`config.mk`:
```
export PLATFORM = asap7
export DESIGN_NAME = divider_unit
export DESIGN_NICKNAME = d
export VERILOG_FILES = /design/src/rtl/divider_unit.sv
export SDC_FILE = /design/constraint.sdc
export NUM_CORES = 1
export LEC_CHECK = 0
export BUFFER_PORTS_ARGS = -buffer_cell BUFx2_ASAP7_75t_R
export CELL_PAD_IN_SITES_DETAIL_PLACEMENT = 1
export CELL_PAD_IN_SITES_GLOBAL_PLACEMENT = 1
export CORE_MARGIN = 1.5
export CORE_UTILIZATION = 52
export CORNER = TC
export CTS_CLUSTER_SIZE = 8
export DETAILED_ROUTE_END_ITERATION = 16
export HOLD_SLACK_MARGIN = 12.0
export PLACE_DENSITY = 0.84
export SYNTH_ARGS = -nofsm -noshare
export SYNTH_HDL_FRONTEND = slang
export SYNTH_SLANG_ARGS = --single-unit
```
`constraint.sdc`:
```
# times in ps, capacitances in fF
create_clock -name i_clk -period 1215 [get_ports i_clk]
set_clock_uncertainty 20 [all_clocks]
set_input_delay 243 -clock i_clk [delete_from_list [all_inputs] [get_ports i_clk]]
set_output_delay 243 -clock i_clk [all_outputs]
set_load 1 [all_outputs]
```
`src/rtl/divider_unit.sv`:
```
// rtl/divider_unit.sv - multi-cycle restoring shift-subtract integer divider (DIV/DIVU)
//
// Ports:
//   i_clk          rising-edge clock
//   i_reset        synchronous active-high reset
//   i_start        start request, sampled only while idle
//   i_signed       1 = signed (DIV), 0 = unsigned (DIVU), captured with i_start
//   i_dividend     dividend A, captured with i_start
//   i_divisor      divisor B, captured with i_start
//   o_busy         high from the cycle after acceptance until o_done
//   o_done         one-cycle pulse, results valid in that cycle
//   o_quotient     quotient, held until the next completion
//   o_remainder    remainder, held until the next completion
//   o_div_by_zero  divisor was zero, held with the results
module divider_unit #(
    parameter int NB_DATA  = 32,
    parameter int NB_COUNT = 6
) (
    input  logic               i_clk,
    input  logic               i_reset,
    input  logic               i_start,
    input  logic               i_signed,
    input  logic [NB_DATA-1:0] i_dividend,
    input  logic [NB_DATA-1:0] i_divisor,
    output logic               o_busy,
    output logic               o_done,
    output logic [NB_DATA-1:0] o_quotient,
    output logic [NB_DATA-1:0] o_remainder,
    output logic               o_div_by_zero
);

    typedef enum logic [1:0] {
        ST_IDLE,
        ST_RUN,
        ST_DONE
    } state_t;

    state_t state;
    state_t state_next;

    logic [NB_COUNT-1:0] count;
    logic [NB_DATA-1:0]  rem;
    // Holds |A| while iterating; on a zero divisor it holds the untouched dividend instead.
    logic [NB_DATA-1:0]  quo;
    logic [NB_DATA-1:0]  dvs;
    logic                q_neg;
    logic                r_neg;
    logic                dz;

    logic               a_neg;
    logic               b_neg;
    logic               div_zero_in;
    logic [NB_DATA-1:0] a_mag;
    logic [NB_DATA-1:0] b_mag;

    logic [NB_DATA:0]   shifted;
    logic               trial_ok;
    logic [NB_DATA-1:0] rem_next;
    logic [NB_DATA-1:0] quo_next;
    logic [NB_DATA-1:0] q_res;
    logic [NB_DATA-1:0] r_res;

    assign a_neg       = i_signed & i_dividend[NB_DATA-1];
    assign b_neg       = i_signed & i_divisor[NB_DATA-1];
    assign div_zero_in = (i_divisor == '0);
    // The most negative value maps onto itself, which is its correct unsigned magnitude.
    assign a_mag       = a_neg ? (~i_dividend + 1'b1) : i_dividend;
    assign b_mag       = b_neg ? (~i_divisor + 1'b1) : i_divisor;

    // The shifted partial remainder needs one extra bit: rem < |B| can reach 2^NB_DATA-2.
    assign shifted  = {rem, quo[NB_DATA-1]};
    assign trial_ok = (shifted >= {1'b0, dvs});
    // When the trial succeeds the difference is below |B|, so modular low bits are exact.
    assign rem_next = trial_ok ? (shifted[NB_DATA-1:0] - dvs) : shifted[NB_DATA-1:0];
    assign quo_next = {quo[NB_DATA-2:0], trial_ok};

    assign q_res = dz ? '1  : (q_neg ? (~quo + 1'b1) : quo);
    assign r_res = dz ? quo : (r_neg ? (~rem + 1'b1) : rem);

    always_ff @(posedge i_clk) begin
        if (i_reset) begin
            state <= ST_IDLE;
        end else begin
            state <= state_next;
        end
    end

    always_comb begin
        state_next = state;
        case (state)
            ST_IDLE: begin
                if (i_start) begin
                    state_next = div_zero_in ? ST_DONE : ST_RUN;
                end
            end
            ST_RUN: begin
                if (count == NB_COUNT'(1)) begin
                    state_next = ST_DONE;
                end
            end
            ST_DONE: state_next = ST_IDLE;
            default: state_next = ST_IDLE;
        endcase
    end

    always_ff @(posedge i_clk) begin
        if (i_reset) begin
            count         <= '0;
            rem           <= '0;
            quo           <= '0;
            dvs           <= '0;
            q_neg         <= 1'b0;
            r_neg         <= 1'b0;
            dz            <= 1'b0;
            o_busy        <= 1'b0;
            o_done        <= 1'b0;
            o_quotient    <= '0;
            o_remainder   <= '0;
            o_div_by_zero <= 1'b0;
        end else begin
            o_done <= 1'b0;
            case (state)
                ST_IDLE: begin
                    if (i_start) begin
                        o_busy <= 1'b1;
                        count  <= NB_COUNT'(NB_DATA);
                        rem    <= '0;
                        dvs    <= b_mag;
                        dz     <= div_zero_in;
                        q_neg  <= a_neg ^ b_neg;
                        r_neg  <= a_neg;
                        quo    <= div_zero_in ? i_dividend : a_mag;
                    end
                end
                ST_RUN: begin
                    rem   <= rem_next;
                    quo   <= quo_next;
                    count <= count - NB_COUNT'(1);
                end
                ST_DONE: begin
                    o_busy        <= 1'b0;
                    o_done        <= 1'b1;
                    o_quotient    <= q_res;
                    o_remainder   <= r_res;
                    o_div_by_zero <= dz;
                end
                default: ;
            endcase
        end
    end

endmodule

```
Word-level counts from Yosys, hierarchy flattened

Cells that the tools add are included.

Register bits: 174
Input bits: 68
Logic and storage cells: 61

Add/sub/neg operators: 6
$lt $le $gt $ge: 1
Equality and inequality tests: 5
Mux-type cells: 21
Bitwise logic cells: 7
Reductions and logical operators: 8

Operator list:

| cell                    | number |
|---|---|
| $mux W32                | 10 |
| $add A32 B1 Y32 const B | 4 |
| $not A32 Y32            | 4 |
| $pmux W32 S2            | 2 |
| $ge A33 B32 Y1          | 1 |
| $logic_not A32 Y1       | 1 |
| $sub A32 B32 Y32        | 1 |
| $pmux W6 S2             | 1 |
| $reduce_and A2 Y1       | 4 |
| $eq A6 B1 Y1 const B    | 1 |
| $mux W2                 | 3 |
| $mux W6                 | 1 |
| $sub A6 B1 Y6 const B   | 1 |
| $ne A2 B2 Y1 const B    | 2 |
| $pmux W2 S2             | 1 |
| $reduce_bool A2 Y1      | 2 |
| $and A1 B1 Y1           | 2 |
| $eq A2 B1 Y1 const B    | 1 |
| $eq A2 B2 Y1 const B    | 1 |
| $logic_not A2 Y1        | 1 |
| $mux W1                 | 2 |
| $pmux W1 S2             | 1 |
| $xor A1 B1 Y1           | 1 |

Depth between registers and ports, before layout

Gate-level depths: netlist of run 1.

Depth in word-level cells: 6
Mapped depth: 12
Mapped depth without buffers: 12

Worst setup path after synthesis of run 1

No wires, ideal clock.

Kind: input-to-reg
Start point: in i_divisor[3]
End point: reg quo[31]
Library setup time: 20.7 ps
Arrival time: 574.0 ps
Slack: 600.3 ps
Cell stages on the path: 10
Buffers on the path: 1
Cells stage by stage: OR5x1 OR4x1 OR4x1 OA21x2 BUFx3 OA21x2 OR3x1 AO221x1 OA21x2 NOR2x1

Cells in the longest elaborated chain, start to end: 4

RTL lines:

| item                   | line | text |
|---|---|---|
| start: declaration     | 24   | `input logic [NB_DATA-1:0] i_divisor,` |
| $logic_not A32 Y1      | 65   | `assign div_zero_in = (i_divisor == '0);` |
| $mux W32               | 132  | `quo <= div_zero_in ? i_dividend : a_mag;` |
| $mux W32               | 124  | `if (i_start) begin` |
| $pmux W32 S2           | 122  | `case (state)` |
| end signal: assignment | 132  |  |
| end signal: assignment | 137  | `quo <= quo_next;` |
| end: declaration       | 44   | `logic [NB_DATA-1:0] quo;` |

Every way passes these cells. The select of a mux whose other input is x is not followed.
A chain may end at the register's enable or synchronous reset.

Worst setup path in the final report of run 1

Start point: in i_divisor[3]
End point: reg quo[9]

The elaborated chain is that of the path after synthesis.

==> results by group, run 1 <==
Die
  • Core box area: between 300 and 400 sq um
  • Initial core utilization: 0.530
  • Die Height: 22.2 microns
  • I/O pin cnt: roughly 140
  • Row count: 70
  • Die width: around 22 microns
  • Total die area: ~500 sq um

Clocking
  • TritonCTS Sinks: 174
  • Num CTS Buffers: 17
  • CTS tree: done
  • Latest clock arrival within the worst-skew pair: between 90 and 100 ps
  • Worst-path clk slew: 17 ps
  • Setup repair bufs after CTS: 0
  • CTS H-tree lvls: 4
  • Clock tree buffer depth: 2
  • Clock root cell: BUFx4
  • CTS resizes: 0
  • CTS hold repair buffers: 0

Routing
  • DRT Wirelength: slightly below 5000 microns
  • Initial DRC count: approximately 370
  • Drt first pass iters: 5
  • Drt wl/cell: approximately 2.8 microns
  • Via Count: ~15000
  • # DRC: 0
  • Final ANT Viol Nets: 0
  • Via-per-instance ratio: ~8.4

Placed design
  • Input/output buffers: 134
  • GP Congestion: 0.599
  • Placed Instance Area: 199 sq um
  • Dpl ws: ~530 ps
  • Detailed placer's ending HPWL: between 3000 and 4000 microns

STA
  • Final worst path period share: 0.493
  • Slew @ Worst Pin: ~230 ps
  • Final setup violation count: 0
  • Period minus WS final: between 500 and 600 ps
  • Sum Neg Setup Slack: 0 ps
  • Max-slew violations: 0
  • Peak Freq: about 1.7 GHz
  • Post-route setup slack: just over 600 ps
  • Final hold violation count: 0
  • RSZ-0062 raised after global routing: false
  • Relative max-transition margin: 0.280

Logic synthesis
  • Synth unique cells: 44
  • Ys async rst share: 0
  • Average instance area after synthesis: roughly 0.12 sq um
  • #FFs+latches synth: roughly 170
  • Yosys top cell by area: DFFHQNx1
  • Total of warnings raised by yosys: 1
  • Synth Cell Area: roughly 190 sq um
  • Synth top area share: 0.264
  • Cells after Synth: 1539
  • Synth area leaders: DFFHQNx1 26%, XNOR2x2 11%, OA211x2 4.6%, OA21x2 4.6%, AO221x1 4.1%
  • Syn nets: 1608
  • Most used DFF post-synth: DFFHQNx1
  • Seq/Total Area, Yosys: 0.264

GRT
  • Largest net degree at the start of global routing: 63
  • Overall Global Routing Usage: 0.120
  • Vias in the first global route: about 14000
  • Global-route wire length before repair: 7470 microns
  • Global route total overflow: 0

Run
  • Max-Cap Viols: 0

Status
  • Status: finished, final reports clean

Critical path
  • Critical path startpoint category: input port
  • Crit path DAT: 645 ps
  • R2R setup slack: 682 ps
  • Crit Path Category: in2reg
  • Kind of end point of the critical path: flip-flop
  • Worst endpoint required time: approximately 1300 ps
  • Crit-path max FO: 31

Power
  • LEAKAGE: 191 nW
  • Total power: approximately 0.0007 W
  • Max IR drop VDD: about 1.2 mV
  • Pwr/cell area: roughly 3400 nW/um^2

Layout
  • FILL cells: 2569
  • Finished Core Util: 0.565
  • Register Area: 50.7 sq um
  • Multi-input combinational cell area: between 100 and 150 sq um
  • Area Growth Syn to Fin: 6.72%
  • Nets@finish: roughly 1700
  • N_diodes: 0
  • Share of post-route cells with drive strength above 1: 0.417
  • Final instance area: approximately 200 sq um

Min path
  • Tightest Hold Check Type: reg2reg
==> per-stage QoR <==
step           std cells  hold slack, ps
2_1_floorplan       1539            36.4
3_3_place_gp        1717            38.4
3_5_place_dp        1717            38.3
4_1_cts             1749            39.0
5_1_grt             1749            39.9
6_report            1749            38.2
==> worst paths after layout <==
check,start,end,cells past startpoint
max,i_divisor[3],quo[9]$_SDFFE_PP0P_,10
min reg2reg,o_remainder[15]$_SDFFE_PP0P_,o_remainder[15]$_SDFFE_PP0P_,1
min,o_remainder[15]$_SDFFE_PP0P_,o_remainder[15]$_SDFFE_PP0P_,1
max reg2reg,rem[0]$_SDFFE_PP0P_,rem[29]$_SDFFE_PP0P_,9
==> flip-flops by register name, indices dropped and copies added (netlist names) <==
| signal | cells |
|---|---|
| dvs | 32 |
| r_neg | 1 |
| dz | 1 |
| o_done | 1 |
| o_quotient | 32 |
| state | 2 |
| o_remainder | 32 |
| o_busy | 1 |
| o_div_by_zero | 1 |
| count | 6 |
| quo | 32 |
| rem | 32 |
| q_neg | 1 |
==> where the power goes <==
group          switching (W)  internal, W
Combinational       0.000165     0.000168
Clock              0.0000695    0.0000802
Sequential         0.0000266     0.000194
==> worst max-delay path, cell delays in order <==
cell and delay, ps:
BUFx2 18, OR5x1 62, OR4x1 56, OR4x1 63
OA21x2 63, AND2x2 46, XNOR2x1 20, AO221x1 29
OA21x2 19, NOR2x1 10
==> kinds of logic after synthesis <==
family | after synthesis | share of synthesized area
simple gates | 471 | 0.225
xor+xnor | 175 | 0.148
flops | 174 | 0.264
buf+inv | 267 | 0.0775
fa+ha+maj | 12 | 0.00859
compound gates | 440 | 0.276
==> cells in the mapped netlist (all sizes together) (2+ instances only) <==
cell type,instances
AOI221,7
AO32,30
OAI21,19
NAND2,60
AND4,27
XNOR2,150
AND5,9
AOI211,24
OR3,64
OA21,86
OR2,59
MAJ,11
OA211,76
INV,161
AOI22,2
AND3,76
AOI21,20
OR4,14
AO22,9
XOR2,25
NOR2,72
OR5,7
BUF,106
AND2,80
OA31,9
AO21,88
OA222,8
NOR3,2
AO221,54
DFFHQN,174
OA33,4
==> layer usage <==
| layer | track usage | vias to the layer above | wire [microns] |
|---|---|---|---|
| M2 | 0.291 | 8118 | 1940 |
| M3 | 0.235 | 939 | 2330 |
| M1 | - | 5507 | - |
| M4 | 0.0336 | 132 | 537 |
| M5 | 0.0257 | 0 | 139 |
| M6 | 0 | 0 | 0 |
| M7 | 0 | - | 0 |
==> cell type report <==
class / instances / share of cell area
Tap cell: 140 / 0.0199
Timing Repair Buffer: 144 / 0.0520
Clock inverter: 7 / 0.00669
Inverter: 161 / 0.0345
Sequential cell: 174 / 0.248
Clock buffer: 25 / 0.0225
Multi-Input combinational cell: 1098 / 0.617
==> placed cells by master, fill, tap and decap left out, drive strengths merged, types with 24 or more instances in the layout <==
cell type  count
AND2          80
OA21          86
OR2           59
AND3          76
INV          165
AO21          88
NAND2         60
BUF          169
AO32          30
OR3           64
XOR2          25
AOI211        24
NOR2          72
OA211         76
XNOR2        150
AND4          27
AO221         54
DFFHQN       174
Note: power is estimated with default switching activity, not from simulation.
==> inputs of run 2 (changes only) <==
--- a/config.mk
+++ b/config.mk
@@ -5,16 +5,17 @@
 export SDC_FILE = /design/constraint.sdc
 export NUM_CORES = 1
 export LEC_CHECK = 0
+export ABC_AREA = 1
 export BUFFER_PORTS_ARGS = -buffer_cell BUFx2_ASAP7_75t_R
 export CELL_PAD_IN_SITES_DETAIL_PLACEMENT = 1
 export CELL_PAD_IN_SITES_GLOBAL_PLACEMENT = 1
 export CORE_MARGIN = 1.5
-export CORE_UTILIZATION = 52
+export CORE_UTILIZATION = 43
 export CORNER = TC
 export CTS_CLUSTER_SIZE = 8
 export DETAILED_ROUTE_END_ITERATION = 16
 export HOLD_SLACK_MARGIN = 12.0
-export PLACE_DENSITY = 0.84
+export PLACE_DENSITY = 0.75
 export SYNTH_ARGS = -nofsm -noshare
 export SYNTH_HDL_FRONTEND = slang
 export SYNTH_SLANG_ARGS = --single-unit
==> constraint.sdc (replaced) <==
# times in ps, capacitances in fF
create_clock -name i_clk -period 550 [get_ports i_clk]
set_clock_uncertainty 20 [all_clocks]
set_input_delay 110 -clock i_clk [delete_from_list [all_inputs] [get_ports i_clk]]
set_output_delay 110 -clock i_clk [all_outputs]
set_load 1 [all_outputs]
==> run 2 against run 1 <==
  * Final area is 13% higher
  * Clock-buffer cell count is 1 lower
  * Via count is 7.9% higher
  * Die area is 31% higher
  * Critical path depth is 3 higher
  * Global-route usage is 1.9 points lower
  * Utilization is 9.8 points lower
  * Non-clock buffer count is 11 higher
==> results by group, run 2 <==
Power
  • LEAKAGE: 212 nW
  • Max IR drop VDD: between 2 and 3 mV
  • Sw Pwr: between 0.0007 and 0.0008 W
  • Reg power frac: 0.263
  • Internal power: 0.00104 W
  • Total power: between 0.0015 and 0.002 W
  • Sw Ratio: 0.422
  • Part of the power in combinational logic: 0.500
  • Pwr/cell area: 7790 nW/um^2
  • Clock share of power: 0.237

Routing
  • Routed wl M4: ~310 microns
  • Via-per-instance ratio: approximately 7.4
  • Initial DRC count: 189
  • Drt wl/cell: 2.49 microns
  • DRT Wirelength: 5350 microns
  • Final ANT Viol Nets: 0
  • # DRC: 0
  • Drt first pass iters: 4
  • Wire length on M3: about 2800 microns
  • Via Count: ~16000
  • WL M2: 2130 microns

Layout
  • Share of post-route cells with drive strength above 1: 0.294
  • FILL cells: between 3000 and 4000
  • Commonest non-fill, non-tap cells in the layout: 271 x INVx1, 223 x AOI21x1, 197 x NAND2x1
  • Area Growth Syn to Fin: 7.15%
  • Final instance area: approximately 230 sq um
  • N_diodes: 0
  • Nets@finish: a little over 2000
  • Commonest non-fill, non-tap cell in the layout: INVx1

Logic synthesis
  • Average instance area after synthesis: 0.114 sq um
  • Most used DFF post-synth: DFFHQNx1
  • Synth unique cells: 39
  • Synth area leaders: DFFHQNx1 23%, AOI21x1 12%, NAND2x1 8.0%, OA21x2 7.6%, OAI21x1 7.5%
  • Yosys top cell by area: DFFHQNx1
  • Ys async rst share: 0
  • Synth cell count leaders: 277 x INVx1, 223 x AOI21x1, 197 x NAND2x1
  • Cells after Synth: ~1900
  • Synth Cell Area: 216 sq um
  • #FFs+latches synth: 174
  • Syn nets: about 2000
  • Seq/Total Area, Yosys: 0.235
  • Most common cell in the netlist: INVx1
  • Synth top area share: 0.235
  • Total of warnings raised by yosys: 1

Placed design
  • GP Congestion: 0.589
  • Placed Instance Area: ~220 sq um
  • Input/output buffers: ~130
  • Detailed placer's ending HPWL: ~4300 microns

Clocking
  • TritonCTS Sinks: between 150 and 200
  • CTS tree: done
  • Num CTS Buffers: 17
  • CTS hold repair buffers: 0
  • Clock tree buffer depth: 2
  • CTS resizes: 0
  • Setup repair bufs after CTS: 0
  • Clock root cell: BUFx8
  • Worst-path clk slew: around 14 ps
  • CTS H-tree lvls: 4
  • Latest clock arrival within the worst-skew pair: between 80 and 90 ps

STA
  • Final worst path period share: 0.796
  • RSZ-0062 raised after global routing: false
  • Max-slew violations: 0
  • Relative max-transition margin: 0.354
  • Sum Neg Setup Slack: 0 ps
  • Peak Freq: between 2 and 2.5 GHz
  • Period minus WS final: between 400 and 500 ps
  • Slew @ Worst Pin: between 200 and 250 ps
  • Final setup violation count: 0
  • Final hold violation count: 0

Critical path
  • R2R setup slack: ~110 ps
  • Crit path DAT: between 400 and 500 ps
  • Crit-path max FO: 48
  • Critical path startpoint category: flip-flop
  • Worst endpoint required time: ~600 ps
  • Kind of end point of the critical path: flip-flop
  • Crit Path Category: reg2reg

Die
  • Die Height: roughly 25 microns
  • I/O pin cnt: ~140
  • Die width: 25.4 microns
  • Total die area: around 650 sq um
  • Initial core utilization: 0.436
  • Core box area: just under 500 sq um
  • Row count: approximately 80

Status
  • Status: finished, final reports clean

Run
  • Max-Cap Viols: 0

Min path
  • Tightest Hold Check Type: in2reg

GRT
  • Largest net degree at the start of global routing: 73
  • Global route total overflow: 0
  • Vias in the first global route: approximately 15000
  • Overall Global Routing Usage: 0.102
  • Global-route wire length before repair: 8250 microns
==> run 2: kinds of logic after synthesis <==
logic type | Yosys count | share of synthesized area
AOI/OAI and AO/OA | 659 | 0.339
xor gates and xnor gates | 106 | 0.0790
adders and majority gates | 4 | 0.00277
buffers and inverters | 389 | 0.0993
DFF | 174 | 0.235
and+or+nand+nor | 570 | 0.245
==> run 2: cell type report <==
type / instances / area, sq um / area share
clock buffers: 24 / 6.68 / 0.0289
clock inverters: 7 / 0.569 / 0.00246
inverters: 287 / 12.8 / 0.0554
multi-input cells: 1339 / 144 / 0.621
flip-flops and latches: 174 / 50.7 / 0.219
well taps: 164 / 4.78 / 0.0207
repair buffers: 155 / 12.0 / 0.0520
==> run 2: worst paths after layout <==
kind                                                 start                         end  cells past startpoint
worst max register to register        rem[17]$_SDFFE_PP0P_        rem[10]$_SDFFE_PP0P_                     13
worst min-delay path                         i_divisor[25]        dvs[25]$_SDFFE_PP0P_                      3
worst min register to register  o_quotient[8]$_SDFFE_PP0P_  o_quotient[8]$_SDFFE_PP0P_                      1
worst max-delay path                  rem[17]$_SDFFE_PP0P_        rem[10]$_SDFFE_PP0P_                     13
==> run 2: worst max-delay path, cell delays in order (launching register included) <==
cell      delay [ps]
DFFHQNx1          87
XNOR2x2           55
INVx2             15
NOR2x2            17
NAND2x2           19
NOR2x1            19
AND2x4            26
INVx2              8
OAI21x1           12
AOI21x1           18
BUFx6f            48
NOR2x1            29
OAI21x1           19
AOI21x1           11
==> run 2: power by group through the flow <==
| stage | sequential, W | combinational (W) | clock, W |
|---|---|---|---|
| floorplan | 0.000463 | 0.000840 | 0 |
| detailed placement | 0.000484 | 0.000901 | 0 |
| CTS | 0.000473 | 0.000904 | 0.000432 |
| global placement | 0.000483 | 0.000892 | 0 |
| global route | 0.000475 | 0.000944 | 0.000445 |
| finish | 0.000473 | 0.000902 | 0.000427 |
==> run 2: per-layer routing <==
layer / vias up / share of wire / track usage
M4: 112 / 0.058 / 0.0239
M5: 0 / 0.023 / 0.0220
M7: - / 0 / 0
M1: 6315 / - / -
M2: 8864 / 0.40 / 0.223
M6: 0 / 0 / 0
M3: 561 / 0.52 / 0.221
==> run 2: stage by stage <==
stage          utilization  instances  setup WS, ps  hold slack [ps]
2_1_floorplan            -       1902           137             39.0
3_3_place_gp         0.453       2119          68.9             41.4
3_5_place_dp         0.453       2119          63.1             41.3
4_1_cts              0.468       2150           121             30.2
5_1_grt              0.468       2150          97.5             26.8
6_report             0.468       2150           112             31.0
==> inputs of run 3 (changes only) <==
==> config.mk (replaced) <==
export PLATFORM = asap7
export DESIGN_NAME = divider_unit
export DESIGN_NICKNAME = d
export VERILOG_FILES = /design/src/rtl/divider_unit.sv
export SDC_FILE = /design/constraint.sdc
export NUM_CORES = 1
export LEC_CHECK = 0
export ABC_AREA = 0
export BUFFER_PORTS_ARGS = -buffer_cell BUFx2_ASAP7_75t_R
export CELL_PAD_IN_SITES_DETAIL_PLACEMENT = 1
export CELL_PAD_IN_SITES_GLOBAL_PLACEMENT = 1
export CORE_MARGIN = 1.5
export CORE_UTILIZATION = 44
export CORNER = TC
export CTS_CLUSTER_SIZE = 8
export DETAILED_ROUTE_END_ITERATION = 16
export HOLD_SLACK_MARGIN = 12.0
export PLACE_DENSITY = 0.76
export SYNTH_ARGS = -nofsm -noshare
export SYNTH_HDL_FRONTEND = slang
export SYNTH_SLANG_ARGS = --single-unit
==> constraint.sdc (replaced) <==
# times in ps, capacitances in fF
create_clock -name i_clk -period 390 [get_ports i_clk]
set_clock_uncertainty 20 [all_clocks]
set_input_delay 78 -clock i_clk [delete_from_list [all_inputs] [get_ports i_clk]]
set_output_delay 78 -clock i_clk [all_outputs]
set_load 1 [all_outputs]
==> run 3 against run 2 <==
  * Combinational power grew 56%
  * Hold slack got worse by 13 ps
  * Clock-buffer cell count decreased by 2
  * Maximum frequency up 4.5%
  * Critical path depth is 1 lower
  * Power is 43% higher
  * The run now ends with negative setup slack unresolved
  * Largest cell class unchanged
  * Non-clock buffer count rose by 265
  * Clock power increased by 20%
  * Sequential cell count unchanged
  * Wire length grew 1.6%
  * Sequential power rose by 37%
  * Die area decreased by 12%
==> results by group, run 3 (same netlist as run 1, synthesis figures left out) <==
STA
  • Final setup violation count: 51
  • Hold WS: between 15 and 20 ps
  • Peak Freq: about 2.4 GHz
  • Max-slew violations: 0
  • Post-route setup slack: -29.1 ps
  • Sum Neg Setup Slack: -1020 ps
  • Slew @ Worst Pin: 288 ps
  • Period minus WS final: approximately 420 ps
  • RSZ-0062 raised after global routing: true
  • Final worst path period share: 1.07
  • Final hold violation count: 0
  • Relative max-transition margin: 0.0985

Die
  • Core box area: about 430 sq um
  • I/O pin cnt: 135
  • Total die area: around 570 sq um
  • Row count: 76
  • Die width: around 24 microns
  • Initial core utilization: 0.449
  • Die Height: around 24 microns

Routing
  • Via-per-instance ratio: a little under 8
  • Routed wl M4: ~480 microns
  • Wire length on M3: between 2000 and 3000 microns
  • DRT Wirelength: around 5400 microns
  • Drt wl/cell: 2.67 microns
  • Via Count: ~16000
  • # DRC: 0
  • Initial DRC count: between 300 and 400
  • Final ANT Viol Nets: 0
  • WL M2: between 2000 and 2500 microns
  • Drt first pass iters: 4

Critical path
  • Crit Path Category: reg2reg
  • CP delay by family, top: simple AND/OR/NAND/NOR gates
  • Worst endpoint required time: between 400 and 500 ps
  • Crit path DAT: slightly below 500 ps
  • CP Buf/Inv Count: 2
  • Critical path startpoint category: flip-flop
  • Cell at the slowest stage of the critical path: DFFHQNx1
  • CP peak stage delay: a little over 70 ps
  • Crit-path cells: NAND2x2, FAx1, INVx1, AO221x1, AND4x1, OR2x2, BUFx6f, AO21x1, AO21x1, XNOR2x2, OR3x1, AO32x1
  • CP dominant cell by count: AO21x1
  • Kind of end point of the critical path: flip-flop
  • Crit-path max FO: 3

Power
  • Reg power frac: 0.253
  • Internal power: 0.00165 W
  • Sw Ratio: 0.356
  • Pwr/cell area: about 11000 nW/um^2
  • Max IR drop VDD: approximately 4.1 mV
  • Sw Pwr: 0.000915 W
  • Part of the power in combinational logic: 0.547
  • LEAKAGE: ~240 nW
  • Clock share of power: 0.200

Placed design
  • Input/output buffers: roughly 130
  • Placed Cells incl. Taps: about 2000
  • Detailed placer's ending HPWL: 4230 microns
  • GP Congestion: ~0.6
  • Dpl ws: -61.7 ps

Min path
  • Tightest Hold Check Type: in2reg

GRT
  • Global-route wire length before repair: between 8000 and 9000 microns
  • Largest net degree at the start of global routing: 79
  • Vias in the first global route: roughly 15000
  • Overall Global Routing Usage: 0.114
  • Global route total overflow: 0

Layout
  • FILL cells: 3047
  • Share of post-route cells with drive strength above 1: 0.510
  • Commonest non-fill, non-tap cell in the layout: BUFx3
  • Commonest non-fill, non-tap cells in the layout: 253 x BUFx3, 174 x DFFHQNx1, 158 x INVx1
  • Nets@finish: ~1900
  • Area Growth Syn to Fin: 21.8%
  • N_diodes: 0
  • Fin cells: about 2000

Clocking
  • CTS H-tree lvls: 4
  • Latest clock arrival within the worst-skew pair: between 90 and 100 ps
  • Clock root cell: BUFx4
  • Num CTS Buffers: 17
  • CTS tree: done
  • TritonCTS Sinks: 174
  • Worst-path clk slew: around 20 ps
  • Clock tree buffer depth: 2

Status
  • Failing checks: negative setup slack
  • Status: complete, but fails checks

Run
  • Max-Cap Viols: 0
-- run 3: power groups by stage --
stage | clock, W | sequential (W) | combinational, W
after floorplan | 0 | 0.000672 | 0.000963
after global placement | 0 | 0.000670 | 0.00125
after detailed placement | 0 | 0.000671 | 0.00127
after CTS | 0.000514 | 0.000651 | 0.00137
after global routing | 0.000531 | 0.000652 | 0.00146
final | 0.000513 | 0.000650 | 0.00141
-- run 3: path summary, 6_finish.rpt --
| path | startpoint | endpoint | slack (ps) | cells past startpoint |
|---|---|---|---|---|
| worst max-delay path | quo[31]$_SDFFE_PP0P_ | rem[16]$_SDFFE_PP0P_ | -29 | 12 |
| worst min register to register | o_quotient[0]$_SDFFE_PP0P_ | o_quotient[0]$_SDFFE_PP0P_ | 39 | 1 |
| worst min-delay path | i_divisor[26] | dvs[26]$_SDFFE_PP0P_ | 18 | 4 |
| worst max register to register | quo[31]$_SDFFE_PP0P_ | rem[16]$_SDFFE_PP0P_ | -29 | 12 |
-- run 3: repair_timing --
item / in CTS / in global routing
pin swaps: 44 / 28
hold endpoints to repair: 6 / 2
setup buffers: 20 / 6
endpoints found under the setup margin: 53 / 59
gates cloned: 3 / 0
resized for setup: 25 / 13
hold buffers: 6 / 2
-- run 3: layout make-up --
| type | instances | area (sq um) | area share |
|---|---|---|---|
| Multi-Input combinational cell | 1098 | 128 | 0.546 |
| Sequential cell | 174 | 50.7 | 0.217 |
| Timing Repair Buffer | 420 | 36.2 | 0.155 |
| Inverter | 161 | 7.09 | 0.0303 |
| Clock buffer | 22 | 4.72 | 0.0202 |
| Tap cell | 152 | 4.43 | 0.0190 |
| Clock inverter | 10 | 2.87 | 0.0123 |
-- run 3: worst reg2reg max path, delay by kind of cell (launching register included) --
family | cells | stage delay (ps)
simple gates | 4 | 113
xor+xnor | 1 | 38
buf+inv | 2 | 37
fa+ha+maj | 1 | 25
compound gates | 4 | 108
flops | 1 | 71
-- run 3: routing by layer --
layer | vias to the layer above | global-route usage
M4 | 121 | 0.0251
M7 | - | 0
M6 | 0 | 0
M2 | 8988 | 0.268
M1 | 6054 | -
M3 | 901 | 0.231
M5 | 2 | 0.0270
-- run 3: stage by stage --
stage	utilization	total power, W	cell area, sq um
after global routing	0.547	0.00264	234
after global placement	0.518	0.00192	222
final	0.547	0.00257	234
after detailed placement	0.518	0.00194	222
after CTS	0.544	0.00253	233
after floorplan	-	0.00163	193
